The PDK used here is IHP SG13G2 with a modified .lib file: the timing, capacitance and power values were changed, while the .lef, .gds and wire RC files are unchanged. All results below are for the modified .lib, and differ from what the original PDK gives.

==> config.mk <==
export PLATFORM = ihp-sg13g2
export DESIGN_NAME = rgb_fade_ctrl_flat
export DESIGN_NICKNAME = d
export VERILOG_FILES = /design/src/rtl/rgb_ctrl_pkg.sv /design/src/rtl/rgb_fade_ctrl_if.sv /design/src/rtl/gamma_lut.sv /design/src/rtl/rgb_fade_ctrl.sv /design/src/flat_wrapper.sv
export SDC_FILE = /design/constraint.sdc
export NUM_CORES = 1
export LEC_CHECK = 0
export BUFFER_PORTS_ARGS = -buffer_cell sg13g2_buf_2
export CORE_UTILIZATION = 60
export DETAILED_ROUTE_END_ITERATION = 10
export GPL_ROUTABILITY_DRIVEN = 0
export LIB_FILES = /design/modified/sg13g2_stdcell_typ_1p20V_25C.lib
export PLACE_DENSITY_LB_ADDON = 0.15
export SKIP_CTS_REPAIR_TIMING = 1
export SLEW_MARGIN = 30
export SYNTH_ARGS = -nofsm -noshare
export SYNTH_HDL_FRONTEND = slang
export SYNTH_SLANG_ARGS = --single-unit
export TNS_END_PERCENT = 20
==> constraint.sdc <==
create_clock -name clk -period 3.45 [get_ports clk]
set_clock_uncertainty 0.15 [all_clocks]
set_input_delay 0.345 -clock clk [delete_from_list [all_inputs] [get_ports clk]]
set_output_delay 0.345 -clock clk [all_outputs]
set_load 0.05 [all_outputs]
==> src/rtl/rgb_ctrl_pkg.sv <==
// rtl/rgb_ctrl_pkg.sv - shared FSM type, fade step helper and gamma-2.2 LUT for the RGB fade sequencer
package rgb_ctrl_pkg;

    typedef enum logic [0:0] {
        ST_IDLE = 1'b0,
        ST_FADE = 1'b1
    } fade_state_t;

    typedef logic [255:0][7:0] gamma_lut_t;

    // round(255*(i/255)^2.2) in exact integer arithmetic, so no real maths is needed:
    // the rounded value v is the largest one with (2v-1)^5 * 255^6 <= 32 * i^11.
    function automatic gamma_lut_t gen_gamma_lut();
        gamma_lut_t   lut;
        logic [127:0] den;
        logic [127:0] num;
        logic [127:0] lhs;
        logic [127:0] odd;
        logic [7:0]   val;
        logic [7:0]   cand;
        lut = '0;
        den = 128'd1;
        for (int n = 0; n < 6; n++) den = den * 128'd255;
        for (int i = 0; i < 256; i++) begin
            num = 128'd32;
            for (int n = 0; n < 11; n++) num = num * 128'(i);
            val = 8'd0;
            for (int b = 7; b >= 0; b--) begin
                cand = val | (8'd1 << b);
                odd  = {119'd0, cand, 1'b0} - 128'd1;
                lhs  = den;
                for (int n = 0; n < 5; n++) lhs = lhs * odd;
                if (lhs <= num) val = cand;
            end
            lut[8'(i)] = val;
        end
        return lut;
    endfunction

    localparam gamma_lut_t GAMMA_LUT = gen_gamma_lut();

    // One LSB toward the target; equality holds, so the level can never wrap.
    function automatic logic [7:0] step_toward(input logic [7:0] cur, input logic [7:0] tgt);
        if (cur < tgt) return cur + 8'd1;
        if (cur > tgt) return cur - 8'd1;
        return cur;
    endfunction

endpackage

==> src/rtl/rgb_fade_ctrl_if.sv <==
// rtl/rgb_fade_ctrl_if.sv - colour command handshake between host and fade sequencer
interface rgb_fade_ctrl_if;
    logic       cmd_valid;
    logic       cmd_ready;
    logic [7:0] cmd_r;
    logic [7:0] cmd_g;
    logic [7:0] cmd_b;
    logic [7:0] cmd_rate;
    logic       gamma_en;

    modport master (
        output cmd_valid, cmd_r, cmd_g, cmd_b, cmd_rate, gamma_en,
        input  cmd_ready
    );

    modport slave (
        input  cmd_valid, cmd_r, cmd_g, cmd_b, cmd_rate, gamma_en,
        output cmd_ready
    );
endinterface

==> src/rtl/gamma_lut.sv <==
// rtl/gamma_lut.sv - combinational gamma-2.2 lookup for one colour channel
module gamma_lut
    import rgb_ctrl_pkg::*;
(
    input  logic [7:0] i_level,
    output logic [7:0] o_duty
);
    assign o_duty = GAMMA_LUT[i_level];
endmodule

==> src/rtl/rgb_fade_ctrl.sv <==
// rtl/rgb_fade_ctrl.sv - PWM tick generator and frame-aligned colour fade sequencer for pwm_rgb
module rgb_fade_ctrl
    import rgb_ctrl_pkg::*;
#(
    parameter int TICK_DIV = 4
) (
    input  logic             clk,
    input  logic             rst_n,
    rgb_fade_ctrl_if.slave   cmd,
    output logic             tick,
    output logic [7:0]       duty_r,
    output logic [7:0]       duty_g,
    output logic [7:0]       duty_b,
    output logic             busy,
    output logic             done
);
    localparam logic [15:0] DIV_LAST = 16'(TICK_DIV - 1);

    logic [15:0] r_div;
    logic        r_tick;
    logic [7:0]  r_pcnt;
    fade_state_t r_state;
    fade_state_t w_state_nxt;
    logic [7:0]  r_cur_r, r_cur_g, r_cur_b;
    logic [7:0]  r_tgt_r, r_tgt_g, r_tgt_b;
    logic [7:0]  r_rate;
    logic [7:0]  r_step_cnt;
    logic [7:0]  r_duty_r, r_duty_g, r_duty_b;
    logic        r_done;

    logic        w_frame_end;
    logic        w_at_tgt;
    logic        w_accept;
    logic        w_load;
    logic        w_done_nxt;
    logic [7:0]  w_step_cnt_nxt;
    logic [7:0]  w_nxt_r, w_nxt_g, w_nxt_b;
    logic [7:0]  w_gam_r, w_gam_g, w_gam_b;

    // Last cycle of a PWM period: the pwm_rgb counter wraps 255->0 at the coming edge.
    assign w_frame_end = r_tick && (r_pcnt == 8'hFF);
    assign w_at_tgt    = (r_cur_r == r_tgt_r) && (r_cur_g == r_tgt_g) && (r_cur_b == r_tgt_b);

    assign cmd.cmd_ready = (r_state == ST_IDLE);
    assign busy          = (r_state == ST_FADE);
    assign done          = r_done;
    assign tick          = r_tick;
    assign duty_r        = r_duty_r;
    assign duty_g        = r_duty_g;
    assign duty_b        = r_duty_b;

    gamma_lut u_gamma_r (.i_level(w_nxt_r), .o_duty(w_gam_r));
    gamma_lut u_gamma_g (.i_level(w_nxt_g), .o_duty(w_gam_g));
    gamma_lut u_gamma_b (.i_level(w_nxt_b), .o_duty(w_gam_b));

    // Tick divider and the mirror of the pwm_rgb period counter.
    always_ff @(posedge clk or negedge rst_n) begin
        if (!rst_n) begin
            r_div  <= '0;
            r_tick <= 1'b0;
            r_pcnt <= '0;
        end else begin
            if (r_div == DIV_LAST) begin
                r_div  <= '0;
                r_tick <= 1'b1;
            end else begin
                r_div  <= r_div + 16'd1;
                r_tick <= 1'b0;
            end
            if (r_tick) r_pcnt <= r_pcnt + 8'd1;
        end
    end

    // FSM state register.
    always_ff @(posedge clk or negedge rst_n) begin
        if (!rst_n) r_state <= ST_IDLE;
        else        r_state <= w_state_nxt;
    end

    // Next state, frame pacing and next linear levels; levels only move on a frame_end.
    always_comb begin
        w_state_nxt    = r_state;
        w_accept       = 1'b0;
        w_load         = 1'b0;
        w_done_nxt     = 1'b0;
        w_step_cnt_nxt = r_step_cnt;
        w_nxt_r        = r_cur_r;
        w_nxt_g        = r_cur_g;
        w_nxt_b        = r_cur_b;
        case (r_state)
            ST_IDLE: begin
                if (cmd.cmd_valid) begin
                    w_accept       = 1'b1;
                    w_step_cnt_nxt = '0;
                    w_state_nxt    = ST_FADE;
                end
            end
            ST_FADE: begin
                if (w_at_tgt) begin
                    w_state_nxt = ST_IDLE;
                    w_done_nxt  = 1'b1;
                end else if (w_frame_end) begin
                    if (r_rate == 8'd0) begin
                        w_load  = 1'b1;
                        w_nxt_r = r_tgt_r;
                        w_nxt_g = r_tgt_g;
                        w_nxt_b = r_tgt_b;
                    end else if (r_step_cnt == r_rate - 8'd1) begin
                        w_load         = 1'b1;
                        w_step_cnt_nxt = '0;
                        w_nxt_r        = step_toward(r_cur_r, r_tgt_r);
                        w_nxt_g        = step_toward(r_cur_g, r_tgt_g);
                        w_nxt_b        = step_toward(r_cur_b, r_tgt_b);
                    end else begin
                        w_step_cnt_nxt = r_step_cnt + 8'd1;
                    end
                end
            end
            default: w_state_nxt = ST_IDLE;
        endcase
    end

    // Command latch, levels, frame counter, done pulse and duty load at the period boundary.
    always_ff @(posedge clk or negedge rst_n) begin
        if (!rst_n) begin
            r_tgt_r    <= '0;
            r_tgt_g    <= '0;
            r_tgt_b    <= '0;
            r_rate     <= '0;
            r_step_cnt <= '0;
            r_cur_r    <= '0;
            r_cur_g    <= '0;
            r_cur_b    <= '0;
            r_duty_r   <= '0;
            r_duty_g   <= '0;
            r_duty_b   <= '0;
            r_done     <= 1'b0;
        end else begin
            if (w_accept) begin
                r_tgt_r <= cmd.cmd_r;
                r_tgt_g <= cmd.cmd_g;
                r_tgt_b <= cmd.cmd_b;
                r_rate  <= cmd.cmd_rate;
            end
            if (w_load) begin
                r_cur_r  <= w_nxt_r;
                r_cur_g  <= w_nxt_g;
                r_cur_b  <= w_nxt_b;
                r_duty_r <= cmd.gamma_en ? w_gam_r : w_nxt_r;
                r_duty_g <= cmd.gamma_en ? w_gam_g : w_nxt_g;
                r_duty_b <= cmd.gamma_en ? w_gam_b : w_nxt_b;
            end
            r_step_cnt <= w_step_cnt_nxt;
            r_done     <= w_done_nxt;
        end
    end

endmodule

==> src/flat_wrapper.sv <==
// flat-port wrapper written by rule: the top's interface ports become plain ports
module rgb_fade_ctrl_flat import rgb_ctrl_pkg::*;
#(
    parameter int TICK_DIV = 4
)
  (clk, rst_n, tick, duty_r, duty_g, duty_b, busy, done, cmd_cmd_valid, cmd_cmd_r, cmd_cmd_g, cmd_cmd_b, cmd_cmd_rate, cmd_gamma_en, cmd_cmd_ready);
  rgb_fade_ctrl_if cmd_i ();
  input  logic clk;
  input  logic rst_n;
  output logic tick;
  output logic [7:0] duty_r;
  output logic [7:0] duty_g;
  output logic [7:0] duty_b;
  output logic busy;
  output logic done;
  input wire logic [$bits(cmd_i.cmd_valid)-1:0] cmd_cmd_valid;
  input wire logic [$bits(cmd_i.cmd_r)-1:0] cmd_cmd_r;
  input wire logic [$bits(cmd_i.cmd_g)-1:0] cmd_cmd_g;
  input wire logic [$bits(cmd_i.cmd_b)-1:0] cmd_cmd_b;
  input wire logic [$bits(cmd_i.cmd_rate)-1:0] cmd_cmd_rate;
  input wire logic [$bits(cmd_i.gamma_en)-1:0] cmd_gamma_en;
  output wire logic [$bits(cmd_i.cmd_ready)-1:0] cmd_cmd_ready;
  assign cmd_i.cmd_valid = cmd_cmd_valid;
  assign cmd_i.cmd_r = cmd_cmd_r;
  assign cmd_i.cmd_g = cmd_cmd_g;
  assign cmd_i.cmd_b = cmd_cmd_b;
  assign cmd_i.cmd_rate = cmd_cmd_rate;
  assign cmd_i.gamma_en = cmd_gamma_en;
  assign cmd_cmd_ready = cmd_i.cmd_ready;
  rgb_fade_ctrl #(.TICK_DIV(TICK_DIV)) u_core (.clk(clk), .rst_n(rst_n), .cmd(cmd_i), .tick(tick), .duty_r(duty_r), .duty_g(duty_g), .duty_b(duty_b), .busy(busy), .done(done));
endmodule
==> ihp-sg13g2_excerpts/config.mk <==
# Some lines of ihp-sg13g2/config.mk
# A value set with ?= is a default, which the design's own settings replace.
export DONT_USE_CELLS += \
sg13g2_lgcp_1 \
sg13g2_sighold \
sg13g2_slgcp_1 \
sg13g2_dfrbp_2
export IO_PLACER_V ?= Metal2
export IO_PLACER_H ?= Metal3
export CORE_MARGIN ?= 17.5
export PLACE_DENSITY ?= 0.65
export MIN_ROUTING_LAYER    ?= Metal2
export MAX_ROUTING_LAYER    ?= Metal5
==> ihp-sg13g2_excerpts/tech.lef <==
# Some lines of ihp-sg13g2/lef/sg13g2_tech.lef
LAYER Metal1
  TYPE ROUTING ;
  DIRECTION HORIZONTAL ;
  PITCH 0.42 ;
  WIDTH 0.16 ;
END Metal1
LAYER Metal2
  TYPE ROUTING ;
  DIRECTION VERTICAL ;
  PITCH 0.48 ;
  WIDTH 0.20 ;
END Metal2
LAYER Metal3
  TYPE ROUTING ;
  DIRECTION HORIZONTAL ;
  PITCH 0.42 ;
  WIDTH 0.20 ;
END Metal3
LAYER Metal4
  TYPE ROUTING ;
  DIRECTION VERTICAL ;
  PITCH 0.48 ;
  WIDTH 0.20 ;
END Metal4
LAYER Metal5
  TYPE ROUTING ;
  DIRECTION HORIZONTAL ;
  PITCH 0.42 ;
  WIDTH 0.20 ;
END Metal5
# Some lines of ihp-sg13g2/lef/sg13g2_stdcell.lef
SITE CoreSite
  CLASS CORE ;
  SIZE 0.48 BY 3.78 ;
END CoreSite
==> ihp-sg13g2_excerpts/setRC.tcl <==
# Some lines of ihp-sg13g2/setRC.tcl
# kohm/um and pF/um, for estimates until the routed wires are extracted.
set_layer_rc -layer Metal2 -resistance 2.53519E-03 -capacitance 1.69121E-04
set_layer_rc -layer Metal3 -resistance 1.54329E-03 -capacitance 1.82832E-04
set_layer_rc -layer Metal4 -resistance 6.31424E-04 -capacitance 1.66454E-04
set_layer_rc -layer Metal5 -resistance 6.84051E-04 -capacitance 8.57431E-05
set_wire_rc -signal -resistance 2.07259E-03 -capacitance 1.73072E-04
set_wire_rc -clock -resistance 2.48603E-03 -capacitance 1.44812E-04
==> ihp-sg13g2_excerpts/modified/cells.lib <==
/* modified .lib: these are not the original PDK's values */
/* An excerpt, not the whole library; the values are the modified ones that the flow read. It holds,
   for a selection of cell families, the type with the most total area after synthesis of the first
   run. Some cells of the worst setup path after layout of the first run are included. Delay tables
   are given for some arcs of that path, cut to the rows and columns near its slews and loads. Where
   several tables fit an arc's edges, the slowest sets its delay; tables that set no delay on this
   path are left out. Further tables are examples, with their first few index points only.
   Everything else is left out. */
/* /design/modified/sg13g2_stdcell_typ_1p20V_25C.lib (modified) */
library (sg13g2_stdcell_typ_1p20V_25C) {
  delay_model : table_lookup;
  capacitive_load_unit (1,pf);
  leakage_power_unit : "1pW";
  time_unit : "1ns";
  voltage_unit : "1V";
  nom_voltage : 1.2;
  power_lut_template (POWER_7x7ds1) {
    variable_1 : input_transition_time;
    variable_2 : total_output_net_capacitance;
  }
  lu_table_template (TIMING_DELAY_7x7ds1) {
    variable_1 : input_net_transition;
    variable_2 : total_output_net_capacitance;
  }
  power_lut_template (passive_POWER_7x1ds1) {
    variable_1 : input_transition_time;
  }
  cell (sg13g2_a221oi_1) {
    area : 14.5152;
    cell_leakage_power : 238.363;
    pin (Y) {
      direction : "output";
      function : "!((A1*A2)+(B1*B2)+C1)";
      max_capacitance : 0.3;
      timing () {
        related_pin : "B2";
        timing_sense : negative_unate;
        timing_type : combinational;
        when : "(A1 * !A2 * B1 * !C1)";
        cell_rise (TIMING_DELAY_7x7ds1) {
          index_1 ("0.0186, 0.0966");
          index_2 ("0.001, 0.0234");
          values ( \
            "0.0901622, 0.257796", \
            "0.114464, 0.283576" \
          );
        }
      }
    }
    pin (A1) {
      direction : "input";
      capacitance : 0.00299622;
    }
    pin (A2) {
      direction : "input";
      capacitance : 0.00303249;
    }
    pin (B1) {
      direction : "input";
      capacitance : 0.00295378;
    }
    pin (B2) {
      direction : "input";
      capacitance : 0.0030508;
    }
    pin (C1) {
      direction : "input";
      capacitance : 0.00288446;
    }
  }
  cell (sg13g2_and2_1) {
    area : 9.072;
    cell_leakage_power : 112.84;
    pin (X) {
      direction : "output";
      function : "(A*B)";
      max_capacitance : 0.3;
      timing () {
        related_pin : "B";
        timing_sense : positive_unate;
        timing_type : combinational;
        cell_fall (TIMING_DELAY_7x7ds1) {
          index_1 ("0.0966, 0.174, 0.3294");
          index_2 ("0.001, 0.0234");
          values ( \
            "0.0934713, 0.148816", \
            "0.116028, 0.172667", \
            "0.148044, 0.208021" \
          );
        }
      }
    }
    pin (A) {
      direction : "input";
      capacitance : 0.0021866;
    }
    pin (B) {
      direction : "input";
      capacitance : 0.00218106;
    }
  }
  cell (sg13g2_buf_1) {
    area : 7.2576;
    pin (X) {
      direction : "output";
      function : "A";
      max_capacitance : 0.3;
      timing () {
        related_pin : "A";
        timing_sense : positive_unate;
        timing_type : combinational;
        cell_fall (TIMING_DELAY_7x7ds1) {
          index_1 ("0.0186, 0.0966, 0.174, 0.3294, 0.6408");
          index_2 ("0.001, 0.0234, 0.039");
          values ( \
            "0.0663999, 0.135943, 0.179895", \
            "0.107706, 0.179091, 0.223127", \
            "0.13283, 0.205965, 0.250138", \
            "0.167234, 0.245182, 0.289236", \
            "0.212524, 0.298963, 0.34306" \
          );
        }
      }
    }
    pin (A) {
      direction : "input";
      capacitance : 0.00192388;
    }
  }
  cell (sg13g2_buf_8) {
    area : 23.5872;
    cell_leakage_power : 1004.4;
    pin (X) {
      direction : "output";
      function : "A";
      max_capacitance : 2.4;
    }
    pin (A) {
      direction : "input";
      capacitance : 0.00728091;
    }
  }
  cell (sg13g2_dfrbpq_1) {
    area : 48.9888;
    cell_leakage_power : 684.091;
    pin (Q) {
      direction : "output";
      function : "IQ";
      max_capacitance : 0.3;
      timing () {
        related_pin : "CLK";
        timing_sense : non_unate;
        timing_type : rising_edge;
        cell_fall (TIMING_DELAY_7x7ds1) {
          index_1 ("0.0186, 0.0966, 0.174");
          index_2 ("0.0234, 0.039, 0.0648");
          values ( \
            "0.221665, 0.258355, 0.318911", \
            "0.261664, 0.298499, 0.359023", \
            "0.288433, 0.325228, 0.385733" \
          );
        }
      }
    }
    pin (CLK) {
      direction : "input";
      capacitance : 0.00304665;
      internal_power () {
        rise_power (passive_POWER_7x1ds1) {
          index_1 ("0.0186, 0.0966, 0.174");
          values ( \
            "0.0117096, 0.0113001, 0.0113281" \
          );
        }
      }
    }
    pin (D) {
      direction : "input";
      capacitance : 0.00156158;
    }
    pin (RESET_B) {
      direction : "input";
      capacitance : 0.00559533;
    }
    ff (IQ,IQN) {
      clear : "RESET_B'";
      clocked_on : "CLK";
      next_state : "D";
    }
  }
  cell (sg13g2_inv_1) {
    area : 5.4432;
    cell_leakage_power : 57.9629;
    pin (Y) {
      direction : "output";
      function : "!(A)";
      max_capacitance : 0.3;
      timing () {
        related_pin : "A";
        timing_sense : negative_unate;
        timing_type : combinational;
        cell_rise (TIMING_DELAY_7x7ds1) {
          index_1 ("0.0186, 0.0966");
          index_2 ("0.001, 0.0234");
          values ( \
            "0.0168631, 0.0696155", \
            "0.0326634, 0.104451" \
          );
        }
      }
    }
    pin (A) {
      direction : "input";
      capacitance : 0.00275275;
    }
  }
  cell (sg13g2_mux2_1) {
    area : 18.144;
    cell_leakage_power : 246.339;
    pin (X) {
      direction : "output";
      function : "(!S*A0)+(S*A1)";
      max_capacitance : 0.3;
      timing () {
        related_pin : "A0";
        timing_sense : positive_unate;
        timing_type : combinational;
        cell_rise (TIMING_DELAY_7x7ds1) {
          index_1 ("0.0186, 0.0966, 0.174");
          index_2 ("0.001, 0.0234, 0.039");
          values ( \
            "0.0793178, 0.150218, 0.194784", \
            "0.114972, 0.186207, 0.23087", \
            "0.139235, 0.211366, 0.256173" \
          );
        }
      }
      internal_power () {
        related_pin : "S";
        rise_power (POWER_7x7ds1) {
          index_1 ("0.0186, 0.0966");
          index_2 ("0.001, 0.0234");
          values ( \
            "0.00762449, 0.00794419", \
            "0.00754776, 0.00785125" \
          );
        }
      }
    }
    pin (A0) {
      direction : "input";
      capacitance : 0.00311422;
    }
    pin (A1) {
      direction : "input";
      capacitance : 0.00323076;
    }
    pin (S) {
      direction : "input";
      capacitance : 0.00565635;
    }
  }
  cell (sg13g2_nand2_1) {
    area : 7.2576;
    cell_leakage_power : 57.6844;
    pin (Y) {
      direction : "output";
      function : "!(A*B)";
      max_capacitance : 0.3;
    }
    pin (A) {
      direction : "input";
      capacitance : 0.00346312;
    }
    pin (B) {
      direction : "input";
      capacitance : 0.00357374;
    }
  }
  cell (sg13g2_nand3_1) {
    area : 9.072;
    pin (Y) {
      direction : "output";
      function : "!(A*B*C)";
      max_capacitance : 0.3;
      timing () {
        related_pin : "C";
        timing_sense : negative_unate;
        timing_type : combinational;
        cell_fall (TIMING_DELAY_7x7ds1) {
          index_1 ("0.0966, 0.174, 0.3294, 0.6408");
          index_2 ("0.0234, 0.039, 0.0648");
          values ( \
            "0.241664, 0.342566, 0.508819", \
            "0.270198, 0.372429, 0.539052", \
            "0.319063, 0.427184, 0.597413", \
            "0.4, 0.521023, 0.704311" \
          );
        }
      }
    }
    pin (A) {
      direction : "input";
      capacitance : 0.00345572;
    }
    pin (B) {
      direction : "input";
      capacitance : 0.00361139;
    }
    pin (C) {
      direction : "input";
      capacitance : 0.003575;
    }
  }
  cell (sg13g2_nor2_1) {
    area : 7.2576;
    cell_leakage_power : 59.7049;
    pin (Y) {
      direction : "output";
      function : "!(A+B)";
      max_capacitance : 0.3;
    }
    pin (A) {
      direction : "input";
      capacitance : 0.00322312;
    }
    pin (B) {
      direction : "input";
      capacitance : 0.0030942;
    }
  }
  cell (sg13g2_nor4_2) {
    area : 21.7728;
    pin (Y) {
      direction : "output";
      function : "!(A+B+C+D)";
      max_capacitance : 0.6;
      timing () {
        related_pin : "B";
        timing_sense : negative_unate;
        timing_type : combinational;
        cell_rise (TIMING_DELAY_7x7ds1) {
          index_1 ("0.0186, 0.0966, 0.174");
          index_2 ("0.001, 0.0468, 0.078");
          values ( \
            "0.123426, 0.442202, 0.656239", \
            "0.152856, 0.473173, 0.687638", \
            "0.172009, 0.497805, 0.712723" \
          );
        }
      }
    }
    pin (A) {
      direction : "input";
      capacitance : 0.00610441;
    }
    pin (B) {
      direction : "input";
      capacitance : 0.00606019;
    }
    pin (C) {
      direction : "input";
      capacitance : 0.00601238;
    }
    pin (D) {
      direction : "input";
      capacitance : 0.00586601;
    }
  }
  cell (sg13g2_o21ai_1) {
    area : 9.072;
    cell_leakage_power : 122.841;
    pin (Y) {
      direction : "output";
      function : "!((A1+A2)*B1)";
      max_capacitance : 0.3;
      timing () {
        related_pin : "A2";
        timing_sense : negative_unate;
        timing_type : combinational;
        cell_rise (TIMING_DELAY_7x7ds1) {
          index_1 ("0.0186, 0.0966, 0.174");
          index_2 ("0.001, 0.0234");
          values ( \
            "0.061408, 0.227182", \
            "0.0922923, 0.264592", \
            "0.113969, 0.301135" \
          );
        }
      }
      internal_power () {
        related_pin : "B1";
        rise_power (POWER_7x7ds1) {
          index_1 ("0.0186, 0.0966, 0.174");
          index_2 ("0.001, 0.0234");
          values ( \
            "0.00146722, 0.00191215", \
            "0.00133435, 0.00170767", \
            "0.00146281, 0.00158234" \
          );
        }
      }
    }
    pin (A1) {
      direction : "input";
      capacitance : 0.00428187;
    }
    pin (A2) {
      direction : "input";
      capacitance : 0.00424256;
    }
    pin (B1) {
      direction : "input";
      capacitance : 0.00407623;
    }
  }
  cell (sg13g2_or3_1) {
    area : 12.7008;
    pin (X) {
      direction : "output";
      function : "(A+B+C)";
      max_capacitance : 0.3;
      timing () {
        related_pin : "C";
        timing_sense : positive_unate;
        timing_type : combinational;
        cell_fall (TIMING_DELAY_7x7ds1) {
          index_1 ("0.0966, 0.174");
          index_2 ("0.001, 0.0234, 0.039");
          values ( \
            "0.168153, 0.257844, 0.303189", \
            "0.195594, 0.286841, 0.332748" \
          );
        }
      }
    }
    pin (A) {
      direction : "input";
      capacitance : 0.00306119;
    }
    pin (B) {
      direction : "input";
      capacitance : 0.0029826;
    }
    pin (C) {
      direction : "input";
      capacitance : 0.00283563;
    }
  }
  cell (sg13g2_or4_1) {
    area : 14.5152;
    cell_leakage_power : 148.931;
    pin (X) {
      direction : "output";
      function : "(A+B+C+D)";
      max_capacitance : 0.3;
    }
    pin (A) {
      direction : "input";
      capacitance : 0.00305366;
    }
    pin (B) {
      direction : "input";
      capacitance : 0.00294664;
    }
    pin (C) {
      direction : "input";
      capacitance : 0.00290798;
    }
    pin (D) {
      direction : "input";
      capacitance : 0.0028111;
    }
  }
  cell (sg13g2_xnor2_1) {
    area : 14.5152;
    cell_leakage_power : 292.15;
    pin (Y) {
      direction : "output";
      function : "!(A^B)";
      max_capacitance : 0.3;
      timing () {
        related_pin : "A";
        timing_sense : non_unate;
        timing_type : combinational;
        cell_rise (TIMING_DELAY_7x7ds1) {
          index_1 ("0.0186, 0.0966, 0.174");
          index_2 ("0.001, 0.0234, 0.039");
          values ( \
            "0.0451488, 0.154724, 0.229368", \
            "0.0680084, 0.181424, 0.25637", \
            "0.0822092, 0.204485, 0.280078" \
          );
        }
      }
    }
    pin (A) {
      direction : "input";
      capacitance : 0.00511583;
    }
    pin (B) {
      direction : "input";
      capacitance : 0.00463036;
    }
  }
}
# results with the modified .lib
Use of the excerpt's cells after synthesis of the first run

Cells by type:

| library cell                  | count | area (µm²) |
|---|---|---|
| dfrbpq_1                      | 115   | 5633.7 |
| mux2_1                        | 65    | 1179.4 |
| o21ai_1                       | 111   | 1007.0 |
| nand2_1                       | 117   | 849.1 |
| a221oi_1                      | 46    | 667.7 |
| buf_8                         | 28    | 660.4 |
| nand3_1                       | 60    | 544.3 |
| nor2_1                        | 71    | 515.3 |
| buf_1                         | 60    | 435.5 |
| and2_1                        | 45    | 408.2 |
| xnor2_1                       | 28    | 406.4 |
| inv_1                         | 50    | 272.2 |
| or4_1                         | 18    | 261.3 |
| nor4_2                        | 8     | 174.2 |
| or3_1                         | 5     | 63.5 |
| types not in the excerpt (26) | 386   | 4377.4 |
| all cells                     | 1213  | 17455.5 |

Worst setup path after layout of the first run, arc by arc

Loads are pin plus wire capacitance. Wire resistance can move a delay away from a plain table lookup.

Kind: register to register
Launch clock arrival: 0.4576 ns

Arc by arc:

| library cell | pins   | edges      | input wire delay (ns) | input slew (ns) | fanout | load capacitance (pF) | cell delay (ns) | arrival at the output (ns) |
|---|---|---|---|---|---|---|---|---|
| dfrbpq_1     | CLK->Q | rise->fall | 0.0000                | 0.0318          | 6      | 0.0289                | 0.2412          | 0.6987 |
| nor4_2       | B->Y   | fall->rise | 0.0002                | 0.0996          | 6      | 0.0283                | 0.3442          | 1.0431 |
| nand2_1      | A->Y   | rise->fall | 0.0006                | 0.3343          | 2      | 0.0126                | 0.1885          | 1.2322 |
| or3_1        | C->X   | fall->fall | 0.0001                | 0.1480          | 7      | 0.0346                | 0.3094          | 1.5418 |
| buf_1        | A->X   | fall->fall | 0.0008                | 0.1503          | 8      | 0.0347                | 0.2294          | 1.7720 |
| buf_1        | A->X   | fall->fall | 0.0005                | 0.1431          | 8      | 0.0321                | 0.2194          | 1.9919 |
| and2_1       | B->X   | fall->fall | 0.0007                | 0.1333          | 1      | 0.0048                | 0.1137          | 2.1063 |
| a221oi_1     | B2->Y  | fall->rise | 0.0000                | 0.0277          | 3      | 0.0178                | 0.2185          | 2.3249 |
| nand3_1      | C->Y   | rise->fall | 0.0002                | 0.2336          | 7      | 0.0362                | 0.3744          | 2.6995 |
| buf_1        | A->X   | fall->fall | 0.0006                | 0.3491          | 2      | 0.0098                | 0.2008          | 2.9010 |
| o21ai_1      | A2->Y  | fall->rise | 0.0000                | 0.0604          | 1      | 0.0072                | 0.1249          | 3.0259 |
| nand3_1      | A->Y   | rise->fall | 0.0001                | 0.1159          | 1      | 0.0046                | 0.1060          | 3.1320 |
| a21o_1       | A2->X  | fall->fall | 0.0000                | 0.0824          | 1      | 0.0036                | 0.1123          | 3.2443 |
| a21o_1       | A2->X  | fall->fall | 0.0000                | 0.0245          | 1      | 0.0024                | 0.0898          | 3.3342 |

Data arrival time: 3.3342 ns
Required time: 3.6286 ns
Path slack: 0.2944 ns

# results with the modified .lib
==> summary by stage, run 1 <==
Clock network
The number of sinks on the clock net is 115. The clock reaches the later pin of the worst-skew pair after 460 ps. After clock tree synthesis, the clock-pin slew on the worst setup and hold paths is 30 ps. The maximum clock insertion buffer count is 3. TritonCTS built the clock tree. The tree is rooted in a sg13g2_buf_8.

In this run, CTS created clock tree buffers numbering 49. The H-tree depth is 5.

STA
Setup repair after global routing could not meet its margin everywhere. The transition time at the pin with the least slew margin is 577 ps. For this run, the top clock speed supported by timing is 317 MHz.

On the final layout, the worst hold slack is 121 ps. The total of endpoints with negative setup slack in the final report is 0. Measured against its own limit, the worst slew margin works out to 0.770.

The count of final hold-check violations was 0. The sum of negative setup slack is 0 ps. The final critical-path required period is 3160 ps. The count of final max-slew check failures is 0. In the finished design, the share of the clock period the worst path needs comes to 0.915. The max-fanout violation count is 1.

Floorplan
The horizontal extent of the die is 206 um. The core box area is 28300 um^2. The floorplan step defined a die boundary enclosing 42300 um^2. The die boundary height is 206 um. The initial core utilization is 0.618. 64 I/O pins were placed. The number of tap cells added at floorplan is 0.

Row generation in the floorplan step produced 44 rows.

Place
The HPWL after detailed placement is 26.2 mm. Buffers placed on the I/O ports in this run total 63. In this run the cell area measured after placement is 17200 um^2.

Logic synthesis
For this run, the number of Yosys warnings is 1. Synthesis instantiated 41 different standard cells from the library. The number of instances in the synthesized netlist is 1213. The sequential cell area fraction in the yosys report is 0.323. The synthesized area is 17500 um^2. The synthesized netlist net count is 1249. The average instance in the mapped netlist occupies 14.4 um^2. The most instantiated flip-flop cell in the synthesis netlist is sg13g2_dfrbpq_1. Synthesis inferred 115 register bits.

Routing
Wires add up to 35.3 mm. Once detail routing completed, the nets flagged for antenna violations numbered 0. The average via count per standard cell is 6.61. The routed layout has 9127 vias. The per-cell routed wire length is 25.6 um.

The first routing iteration left 643 violations. The first-pass detailed-route iteration total is 5. The number of remaining DRC errors is 0.

Setup path
By startpoint and endpoint, the worst setup path is classified as flop to flop. The signal on the critical path passes through nor4_2 -> nand2_1 -> or3_1 -> buf_1 -> buf_1 -> and2_1 -> a221oi_1 -> nand3_1 -> buf_1 -> o21ai_1 -> nand3_1 -> a21o_1 -> a21o_1. Along the worst path, the maximum fanout reaches 8. Among all stages on the critical path, the largest delay is contributed by sg13g2_nand3_1. The launching element type of the critical path is a flop. The setup check on the worst reg-to-reg path leaves a slack of 290 ps.

The signal arrival time at the worst endpoint is 3330 ps. STA puts the critical path data required time at 3630 ps. The kind of capture point of the worst setup path is a flop. The largest single stage delay on the critical path is 370 ps. The cell that appears most often on the critical path is sg13g2_buf_1.

Power
The leakage power of the design is 0.939 uW. The power dissipated by switching net loads is 917 uW. The switching portion of total power is 0.212. The total internal power is 3410 uW. The power per unit of standard cell area is 222 nW/um^2.

The share of total power dissipated in sequential elements is 0.521. The largest vdd supply drop is 5610 uV. Of the total power, the clock network draws 0.383. The power after layout is 4330 uW. The share of total power dissipated in combinational logic is 0.096.

Final layout
The filler cell count is 1384. The number of antenna diodes in the final layout is 0. The net count of the finished layout is 1405. Compared with the post-synthesis result, the final layout area differs by 11.6%. The share of final-layout standard cells stronger than drive strength 1 is 0.130. In the final layout, flip-flops and latches occupy 5630 um^2. The register with the most flip-flops in the layout has 16 of them. u_core.r_div holds more flip-flops than any other register. The multi-input combinational cells in the finished layout cover a total of 9500 um^2.

The post-layout instance area is 19500 um^2. Measured on the finished design, the core utilization comes to 0.689.

Job
The max-cap check violation count is 0.

Global route
For this run the aggregate overflow at the end of global routing stands at 0. Across every metal layer, demand over resource in global routing totals 0.110. The largest net degree at the start of global routing is 17. The number of global-route vias before repair came to 8854. The first-pass GRT wire length is 55.9 mm. The number of antenna violations at the first check in global routing came to 0.

Run status
The checks that failed: fanout limit. The flow ran to the end, but the final reports show violations.

Min path
The worst hold path class is flop to flop.
cell type report:
class / count / share of cell area
repair buffers: 250 / 0.115
inverters: 63 / 0.0209
multi-input cells: 890 / 0.488
flip-flops and latches: 115 / 0.289
clock buffers: 62 / 0.0869
through the flow:
step                std cells  worst slack [ps]
floorplan                1213               770
global placement         1285               332
detailed placement       1285               296
CTS                      1347               300
global route             1380             -12.1
finish                   1380               294
cells by family after synthesis:
kind of cell | Yosys count | share of synthesized area
flip-flops | 115 | 0.323
buffers and inverters | 208 | 0.133
AO/OA/AOI/OAI | 248 | 0.150
multiplexers | 66 | 0.0697
AND/OR/NAND/NOR | 527 | 0.284
XOR/XNOR | 49 | 0.0407
synthesized netlist by cell type (17+ instances only):
cell             number  share of area
sg13g2_buf_1         60          0.025
sg13g2_a22oi_1       21          0.013
sg13g2_dfrbpq_1     115           0.32
sg13g2_o21ai_1      111          0.058
sg13g2_a21oi_1       51          0.027
sg13g2_buf_2         24          0.012
sg13g2_nor3_1        39          0.020
sg13g2_nor2_1        71          0.030
sg13g2_buf_8         28          0.038
sg13g2_inv_1         50          0.016
sg13g2_nor4_1        22          0.014
sg13g2_nand2_1      117          0.049
sg13g2_mux2_1        65          0.068
sg13g2_nand3_1       60          0.031
sg13g2_a21o_1        17          0.012
sg13g2_and2_1        45          0.023
sg13g2_or4_1         18          0.015
sg13g2_nor2b_1       31          0.016
sg13g2_xor2_1        21          0.017
sg13g2_a221oi_1      46          0.038
sg13g2_nand2b_1      24          0.012
sg13g2_xnor2_1       28          0.023
sg13g2_buf_4         29          0.024
worst max-delay path: cells and delay by family (launching register included):
kind                   cells  cell delay [ps]
AND/OR/NAND/NOR            6             1430
AO/OA/AOI/OAI              4              540
flip-flops                 1              240
buffers and inverters      3              650
final timing paths:
| path | cells after the start | end | startpoint |
|---|---|---|---|
| min in group asynchronous | 2 | u_core.r_div[0] | rst_n |
| max in group asynchronous | 5 | u_core.r_cur_b[3] | rst_n |
| hold reg to reg | 1 | u_core.r_div[0] | u_core.r_div[0] |
| setup / recovery | 13 | u_core.duty_b[0] | u_core.r_rate[1] |
| hold / removal | 1 | u_core.r_div[0] | u_core.r_div[0] |
| setup reg to reg | 13 | u_core.duty_b[0] | u_core.r_rate[1] |
routing by layer:
layer	track usage	wire length, um	vias up
Metal4	0.000631	1490	12
Metal5	0	72	-
Metal3	0.177	15800	321
Metal1	-	-	4637
Metal2	0.273	17900	4157
cells in the final DEF, fill, tap and decap left out, types with 30 or more instances in the layout:
master | synthesis | routed
sg13g2_mux2_1 | 65 | 65
sg13g2_a221oi_1 | 46 | 46
sg13g2_dfrbpq_1 | 115 | 115
sg13g2_buf_8 | 28 | 33
sg13g2_nor2b_1 | 31 | 30
sg13g2_a21oi_1 | 51 | 51
sg13g2_nor2_1 | 71 | 71
sg13g2_buf_1 | 60 | 143
sg13g2_buf_2 | 24 | 74
sg13g2_nand3_1 | 60 | 60
sg13g2_dlygate4sd3_1 | 0 | 33
sg13g2_nor3_1 | 39 | 39
sg13g2_inv_1 | 50 | 50
sg13g2_nand2_1 | 117 | 117
sg13g2_o21ai_1 | 111 | 111
sg13g2_and2_1 | 45 | 45
power by group through the flow:
stage,registers [uW],clock network [uW],logic (uW)
floorplan,2180,0,379
global placement,2270,0,380
detailed placement,2270,0,388
CTS,2250,1660,393
global route,2280,1740,467
finish,2250,1660,414
(Power assumes the default switching activity.)
==> run 2: changes to the inputs <==
CORE_UTILIZATION = 63   (was 60)
# results with the modified .lib
==> run 2 against run 1 <==
  * The run still ends with fanout limit unresolved
  * Worst hold slack got worse by 53 ps
  * Clock power about the same
  * Sequential power about the same
  * Clock-buffer cell count unchanged
  * Power increased by 0.13%
  * Die area decreased by 4.0%
  * Register-to-register slack got worse by 30 ps
==> summary by stage, run 2 (synthesis gave the netlist of run 1 again) <==
STA
The transition time at the pin with the least slew margin is 495 ps (-82.0 ps). The worst slew slack as a fraction of its limit is 0.803 (+0.0327). The worst hold slack across all endpoints is 67.1 ps (-53.5 ps).

The final period utilization is 0.922 (+0.00745). Setup repair after global routing left no endpoint under its margin. The sum of negative setup slack is 0 ps (unchanged). The timing-limited maximum frequency came to 314 MHz (-0.81%). The post-route worst setup slack is 269 ps (-25.7 ps). The count of final max-slew check failures is 0 (unchanged). The max-fanout violation count is 1 (unchanged).

The count of final hold-check violations was 0 (unchanged). The total of endpoints with negative setup slack in the final report was 0 (unchanged). The final critical-path required period was 3180 ps (+25.7 ps).

Final layout
The net count reported at finish is 1399 (-0.43%). The share of the core filled with cells is 0.720 (+0.0305). Leaving out fill and tap cells, the most frequent cells in the layout are 134 x sg13g2_buf_1, 117 x sg13g2_nand2_1, 115 x sg13g2_dfrbpq_1. From synthesis to final layout, the design area changed by 11.3%. The diode insertion count for antenna repair is 0 (unchanged). The largest register by flop count is u_core.r_div.

The number of flip-flops in the largest register was 16 (unchanged). The library cell used most frequently in the layout, excluding fill and tap cells, is sg13g2_buf_1. The share of final-layout standard cells stronger than drive strength 1 is 0.133 (+0.00275). The post-layout instance area is 19400 um^2 (-0.25%).

Clock network
The clock latency of the later-clocked register in the worst-skew pair is 460 ps (about the same). The clock slew seen by the registers of the worst setup and hold paths is 30 ps (about the same). The TritonCTS buffer count is 49 (unchanged). The CTS root buffer is sg13g2_buf_8. The number of sinks on the clock net is 115 (unchanged). The maximum clock insertion buffer count was 3 (unchanged). TritonCTS built the clock tree. The H-tree depth was 5 (unchanged).

Routing
The routed wire length came to 35.4 mm (+0.26%). The average via count per standard cell is 6.71 (+1.4%). The Metal4 layer wire length in the routed design is 1.68 mm (+12%). The number of DRC markers in iteration 0 is 626 (-2.6%).

The Metal2 layer wirelength in the final routing came to 18.0 mm (+0.42%). The routed wire length on Metal3 is 15.7 mm (-0.71%). The total number of vias came to 9218 (+1.0%). The highest routed metal layer is Metal5. The first-pass detailed-route iteration total is 5 (unchanged). The number of remaining DRC errors came to 0 (unchanged).

The residual antenna-violating net count after detailed routing was 0 (unchanged). The per-cell routed wire length is 25.8 um (+0.70%).

Run status
The checks that failed: fanout limit. The flow ran to the end, but the final reports show violations.

Floorplan
The core box area is 27000 um^2 (-4.5%). The row count is 43 (-2.3%). The horizontal extent of the die was 201 um (-2.0%).

The die footprint is 40600 um^2 (-4.0%). The die boundary height is 201 um (-2.0%). The initial core utilization is 0.647 (+0.0290). The number of tap cells added at floorplan was 0 (unchanged). The count of boundary I/O pins is 64 (unchanged).

Setup path
The worst setup path is captured at a flop. The largest fanout of any net on the critical path was 8 (unchanged). The critical setup path kind is flop to flop. The data required time of the worst path is 3630 ps (about the same). The launching element type of the critical path is a flop.

The signal arrival time at the worst endpoint came to 3360 ps (+30 ps).

Power
The largest vdd supply drop came to 3090 uV (-45%). The power per unit of standard cell area is 223 nW/um^2 (+0.38%). The leakage power of the design came to 0.828 uW (-12%).

Place
The HPWL after detailed placement is 26.2 mm (about the same). The worst setup slack before clock tree synthesis is 335 ps (+39.6 ps). The number of input and output port buffers inserted is 63 (unchanged).

The total cell area at the placement stage is 17200 um^2 (-0.17%).

Global route
The global-route usage over all layers is 0.116 (+0.00582). The number of global-route vias before repair came to 8973 (+1.3%). The residual overflow from global routing came to 0 (unchanged). The largest net degree at the start of global routing is 17 (unchanged). The first-pass GRT wire length is 56.1 mm (+0.39%). The number of antenna violations at the first check in global routing is 0 (unchanged).

Job
The max-cap check violation count is 0 (unchanged).

Min path
The tightest min-delay check is of the input pin to asynchronous set/reset pin type.
==> run 2: cell types whose count changed in the layout (fill, tap and decap cells not counted) <==
cell,delta
sg13g2_buf_1,-9
sg13g2_buf_2,+4
sg13g2_dlygate4sd3_1,-1
sg13g2_nor2b_1,+1
sg13g2_nor2b_2,-1
==> run 2: per-stage QoR <==
step / power [uW] / instances
2_1_floorplan: 2560 / 1213
3_3_place_gp: 2650 / 1280
3_5_place_dp: 2660 / 1280
4_1_cts: 4310 / 1342
5_1_grt: 4490 / 1374
6_report: 4330 / 1374
==> run 2: final timing paths <==
path | startpoint | to | slack [ps] | depth (start not counted)
setup reg to reg | u_core.r_rate[1] | u_core.duty_r[4] | 270 | 14
hold reg to reg | u_core.r_div[1] | u_core.r_div[1] | 120 | 1
min in group clk | cmd_gamma_en | u_core.duty_r[5] | 110 | 3
setup / recovery | u_core.r_rate[1] | u_core.duty_r[4] | 270 | 14
hold / removal | rst_n | u_core.duty_r[1] | 70 | 1
max in group asynchronous | rst_n | u_core.r_tgt_g[0] | 2020 | 4
==> run 2: cell type report <==
cell class,count,area (um^2)
multi-input cells,890,9500
fillers,1275,7560
repair buffers,244,2200
clock buffers,62,1690
inverters,63,406
flip-flops and latches,115,5630
==> run 2: per-layer routing <==
layer | up-vias | global-route usage
Metal5 | - | 0
Metal2 | 4264 | 0.288
Metal1 | 4620 | -
Metal3 | 330 | 0.186
Metal4 | 4 | 0.000552
==> run 2: where the power goes <==
group,switching [uW],internal (uW)
clock,538,1120
combinational,240,179
sequential,145,2110
==> run 2: worst max-delay path: stages (launching register included) <==
cell and delay [ps]:
sg13g2_dfrbpq_1 240, sg13g2_or4_1 300, sg13g2_nor4_1 240, sg13g2_nor4_2 110, sg13g2_or4_1 330, sg13g2_buf_1 260
sg13g2_or4_1 240, sg13g2_mux2_1 130, sg13g2_and2_1 150, sg13g2_inv_1 160, sg13g2_buf_1 230, sg13g2_mux2_1 200
sg13g2_o21ai_1 110, sg13g2_o21ai_1 70, sg13g2_mux2_1 120
==> run 3: changes to the inputs <==
CORE_ASPECT_RATIO = 1.25   (was default)
CORE_UTILIZATION = 64   (was 63)
CTS_BUF_LIST = sg13g2_buf_2   (was default)
# results with the modified .lib
==> run 3 against run 2 <==
  * Design area is 5.8% lower
  * Worst hold slack better by 31 ps
  * The flow still finishes with violations (fanout limit)
  * Via count is 0.62% higher
  * First-iteration DRC count is 17% higher
  * Combinational power hardly changed
  * Cell count is 0.51% higher
  * Core utilization is 3.5 points lower
==> summary by stage, run 3 (synthesis gave the netlist of run 1 again) <==
Floorplan
The row count is 48 (+12%). The die boundary height is 220 um (+9.0%). The core box area is 26700 um^2 (-0.95%).

The count of boundary I/O pins is 64 (unchanged). The initial core utilization is 0.653 (+0.00623). The number of tap cells added at floorplan is 0 (unchanged). The die footprint is 40100 um^2 (-1.1%).

The horizontal extent of the die is 183 um (-9.3%).

Run status
The run finished, with violations left. The final reports fail on fanout limit.

STA
The total of endpoints with negative setup slack in the final report is 0 (unchanged). The count of final hold-check violations was 0 (unchanged). Setup repair after global routing left no endpoint under its margin.

The final critical-path required period was 3230 ps (+48.6 ps). The max-fanout violation count is 1 (unchanged). The final period utilization was 0.936 (+0.0141). The timing-limited maximum frequency is 310 MHz (-1.5%). The sum of negative setup slack came to 0 ps (unchanged). The worst hold slack across all endpoints is 97.9 ps (+30.8 ps). The worst slew slack as a fraction of its limit is 0.782 (-0.0204). The count of final max-slew check failures was 0 (unchanged). The transition time at the pin with the least slew margin is 546 ps (+51.3 ps).

Setup path
The largest fanout of any net on the critical path is 8 (unchanged). By startpoint and endpoint, the worst setup path is classified as flop to flop. The signal arrival time at the worst endpoint is 3500 ps (+140 ps). The kind of capture point of the worst setup path is a flop. The worst setup path is launched from a flop. The data required time of the worst path came to 3720 ps (+90 ps).

Clock network
The maximum clock insertion buffer count is 3 (unchanged). The TritonCTS buffer count is 49 (unchanged). The clock latency of the later-clocked register in the worst-skew pair came to 560 ps (+100 ps). The number of sinks on the clock net is 115 (unchanged). TritonCTS built the clock tree. The CTS root buffer is sg13g2_buf_2. The H-tree depth is 5 (unchanged). The clock slew seen by the registers of the worst setup and hold paths came to 80 ps (+50 ps).

Global route
The Metal3 usage in global routing is 0.163 (-0.0230). The Metal2 routing resource usage after global routing is 0.313 (+0.0252). The Metal4 demand-to-capacity share in global routing is 0.000224 (-0.000328). The largest net degree at the start of global routing is 17 (unchanged). The residual overflow from global routing is 0 (unchanged).

The global-route layer with the greatest usage is Metal2. The number of antenna violations at the first check in global routing is 0 (unchanged). The first-pass GRT wire length is 55.2 mm (-1.6%). The number of global-route vias before repair came to 8750 (-2.5%). The global-route usage over all layers was 0.115 (-0.00125).

Power
The largest vdd supply drop was 2620 uV (-15%). The power per unit of standard cell area is 178 nW/um^2 (-20%). The leakage power of the design is 0.840 uW (+1.5%).

Place
The HPWL after detailed placement is 26.1 mm (-0.25%). The number of input and output port buffers inserted is 63 (unchanged). The number of placed instances with taps included was 1285 (+0.39%).

Routing
The routed wire length is 34.7 mm (-1.9%). The first-pass detailed-route iteration total is 5 (unchanged). The number of DRC markers in iteration 0 was 730 (+17%). The per-cell routed wire length is 25.1 um (-2.4%). The residual antenna-violating net count after detailed routing is 0 (unchanged).

The number of remaining DRC errors is 0 (unchanged). The average via count per standard cell is 6.72 (+0.11%). The total number of vias was 9275 (+0.62%).

Job
The max-cap check violation count is 0 (unchanged).

Final layout
The diode insertion count for antenna repair is 0 (unchanged). The net count reported at finish came to 1406 (+0.50%). The share of final-layout standard cells stronger than drive strength 1 is 0.121 (-0.0123). Compared with the post-synthesis result, the final layout area differs by 4.92%. The number of standard cells in the layout, taps in and fillers out is 1381 (+0.51%).

The filler cell count is 1376 (+7.9%). The register with the most flip-flops in the final layout is u_core.r_div. The number of flip-flops in the largest register is 16 (unchanged).

The library cell used most frequently in the layout, excluding fill and tap cells, is sg13g2_buf_1. In the layout the commonest cells are 144 x sg13g2_buf_1, 123 x sg13g2_buf_2, 117 x sg13g2_nand2_1.

Min path
The tightest min-delay check is of the input pin to flop type.
==> run 3: cell types whose count changed in the layout (fill, tap and decap cells not counted), moves of 10 or more <==
cell | before | now
sg13g2_inv_1 | 50 | 63
sg13g2_buf_4 | 13 | 0
sg13g2_buf_2 | 78 | 123
sg13g2_buf_8 | 33 | 0
sg13g2_buf_1 | 134 | 144
sg13g2_buf_16 | 16 | 0
==> run 3: area by class of cell <==
class                      count  area, um^2  share of cell area
clock buffer                  49         445              0.0243
clock inverter                13        70.8             0.00386
inverter                      63         406              0.0222
multi-input combinational    890        9500               0.519
sequential                   115        5630               0.308
timing repair buffer         251        2260               0.123
==> run 3: worst paths after layout <==
kind	endpoint	startpoint	slack, ps	cells after the start
worst max-delay path	u_core.duty_r[4]	u_core.r_rate[1]	220	15
worst min-delay path	u_core.busy	cmd_cmd_valid	100	4
worst max register to register	u_core.duty_r[4]	u_core.r_rate[1]	220	15
worst min register to register	u_core.r_div[0]	u_core.r_div[0]	130	1
max in group asynchronous	u_core.r_tgt_b[4]	rst_n	1750	5
min in group asynchronous	u_core.duty_r[2]	rst_n	430	2
==> run 3: metrics by stage <==
stage | util | worst slack [ps] | instance area [um^2] | power [uW]
detailed placement | 0.645 | 253 | 17200 | 2670
finish | 0.685 | 220 | 18300 | 3260
floorplan | - | 770 | 17500 | 2560
CTS | 0.664 | 199 | 17800 | 3230
global route | 0.685 | 1.40 | 18300 | 3400
global placement | 0.645 | 324 | 17200 | 2650
==> run 3: where the power goes <==
group / internal [uW] / switching, uW
registers: 2100 / 149
logic: 180 / 236
clock network: 212 / 386
==> run 3: critical path: stages, from the launching register on <==
cell	delay, ps
sg13g2_dfrbpq_1	270
sg13g2_or4_1	290
sg13g2_nor4_1	240
sg13g2_nor4_2	110
sg13g2_or4_1	340
sg13g2_buf_1	170
sg13g2_buf_1	160
sg13g2_a221oi_1	130
sg13g2_nor2b_2	260
sg13g2_buf_1	250
sg13g2_buf_2	180
sg13g2_and4_1	180
sg13g2_mux2_1	110
sg13g2_o21ai_1	70
sg13g2_o21ai_1	60
sg13g2_mux2_1	120
==> run 3: metal layers <==
metal | vias to the layer above | wire length [um]
Metal2 | 4294 | 18600
Metal4 | 2 | 1890
Metal5 | - | 6
Metal1 | 4625 | -
Metal3 | 354 | 14200
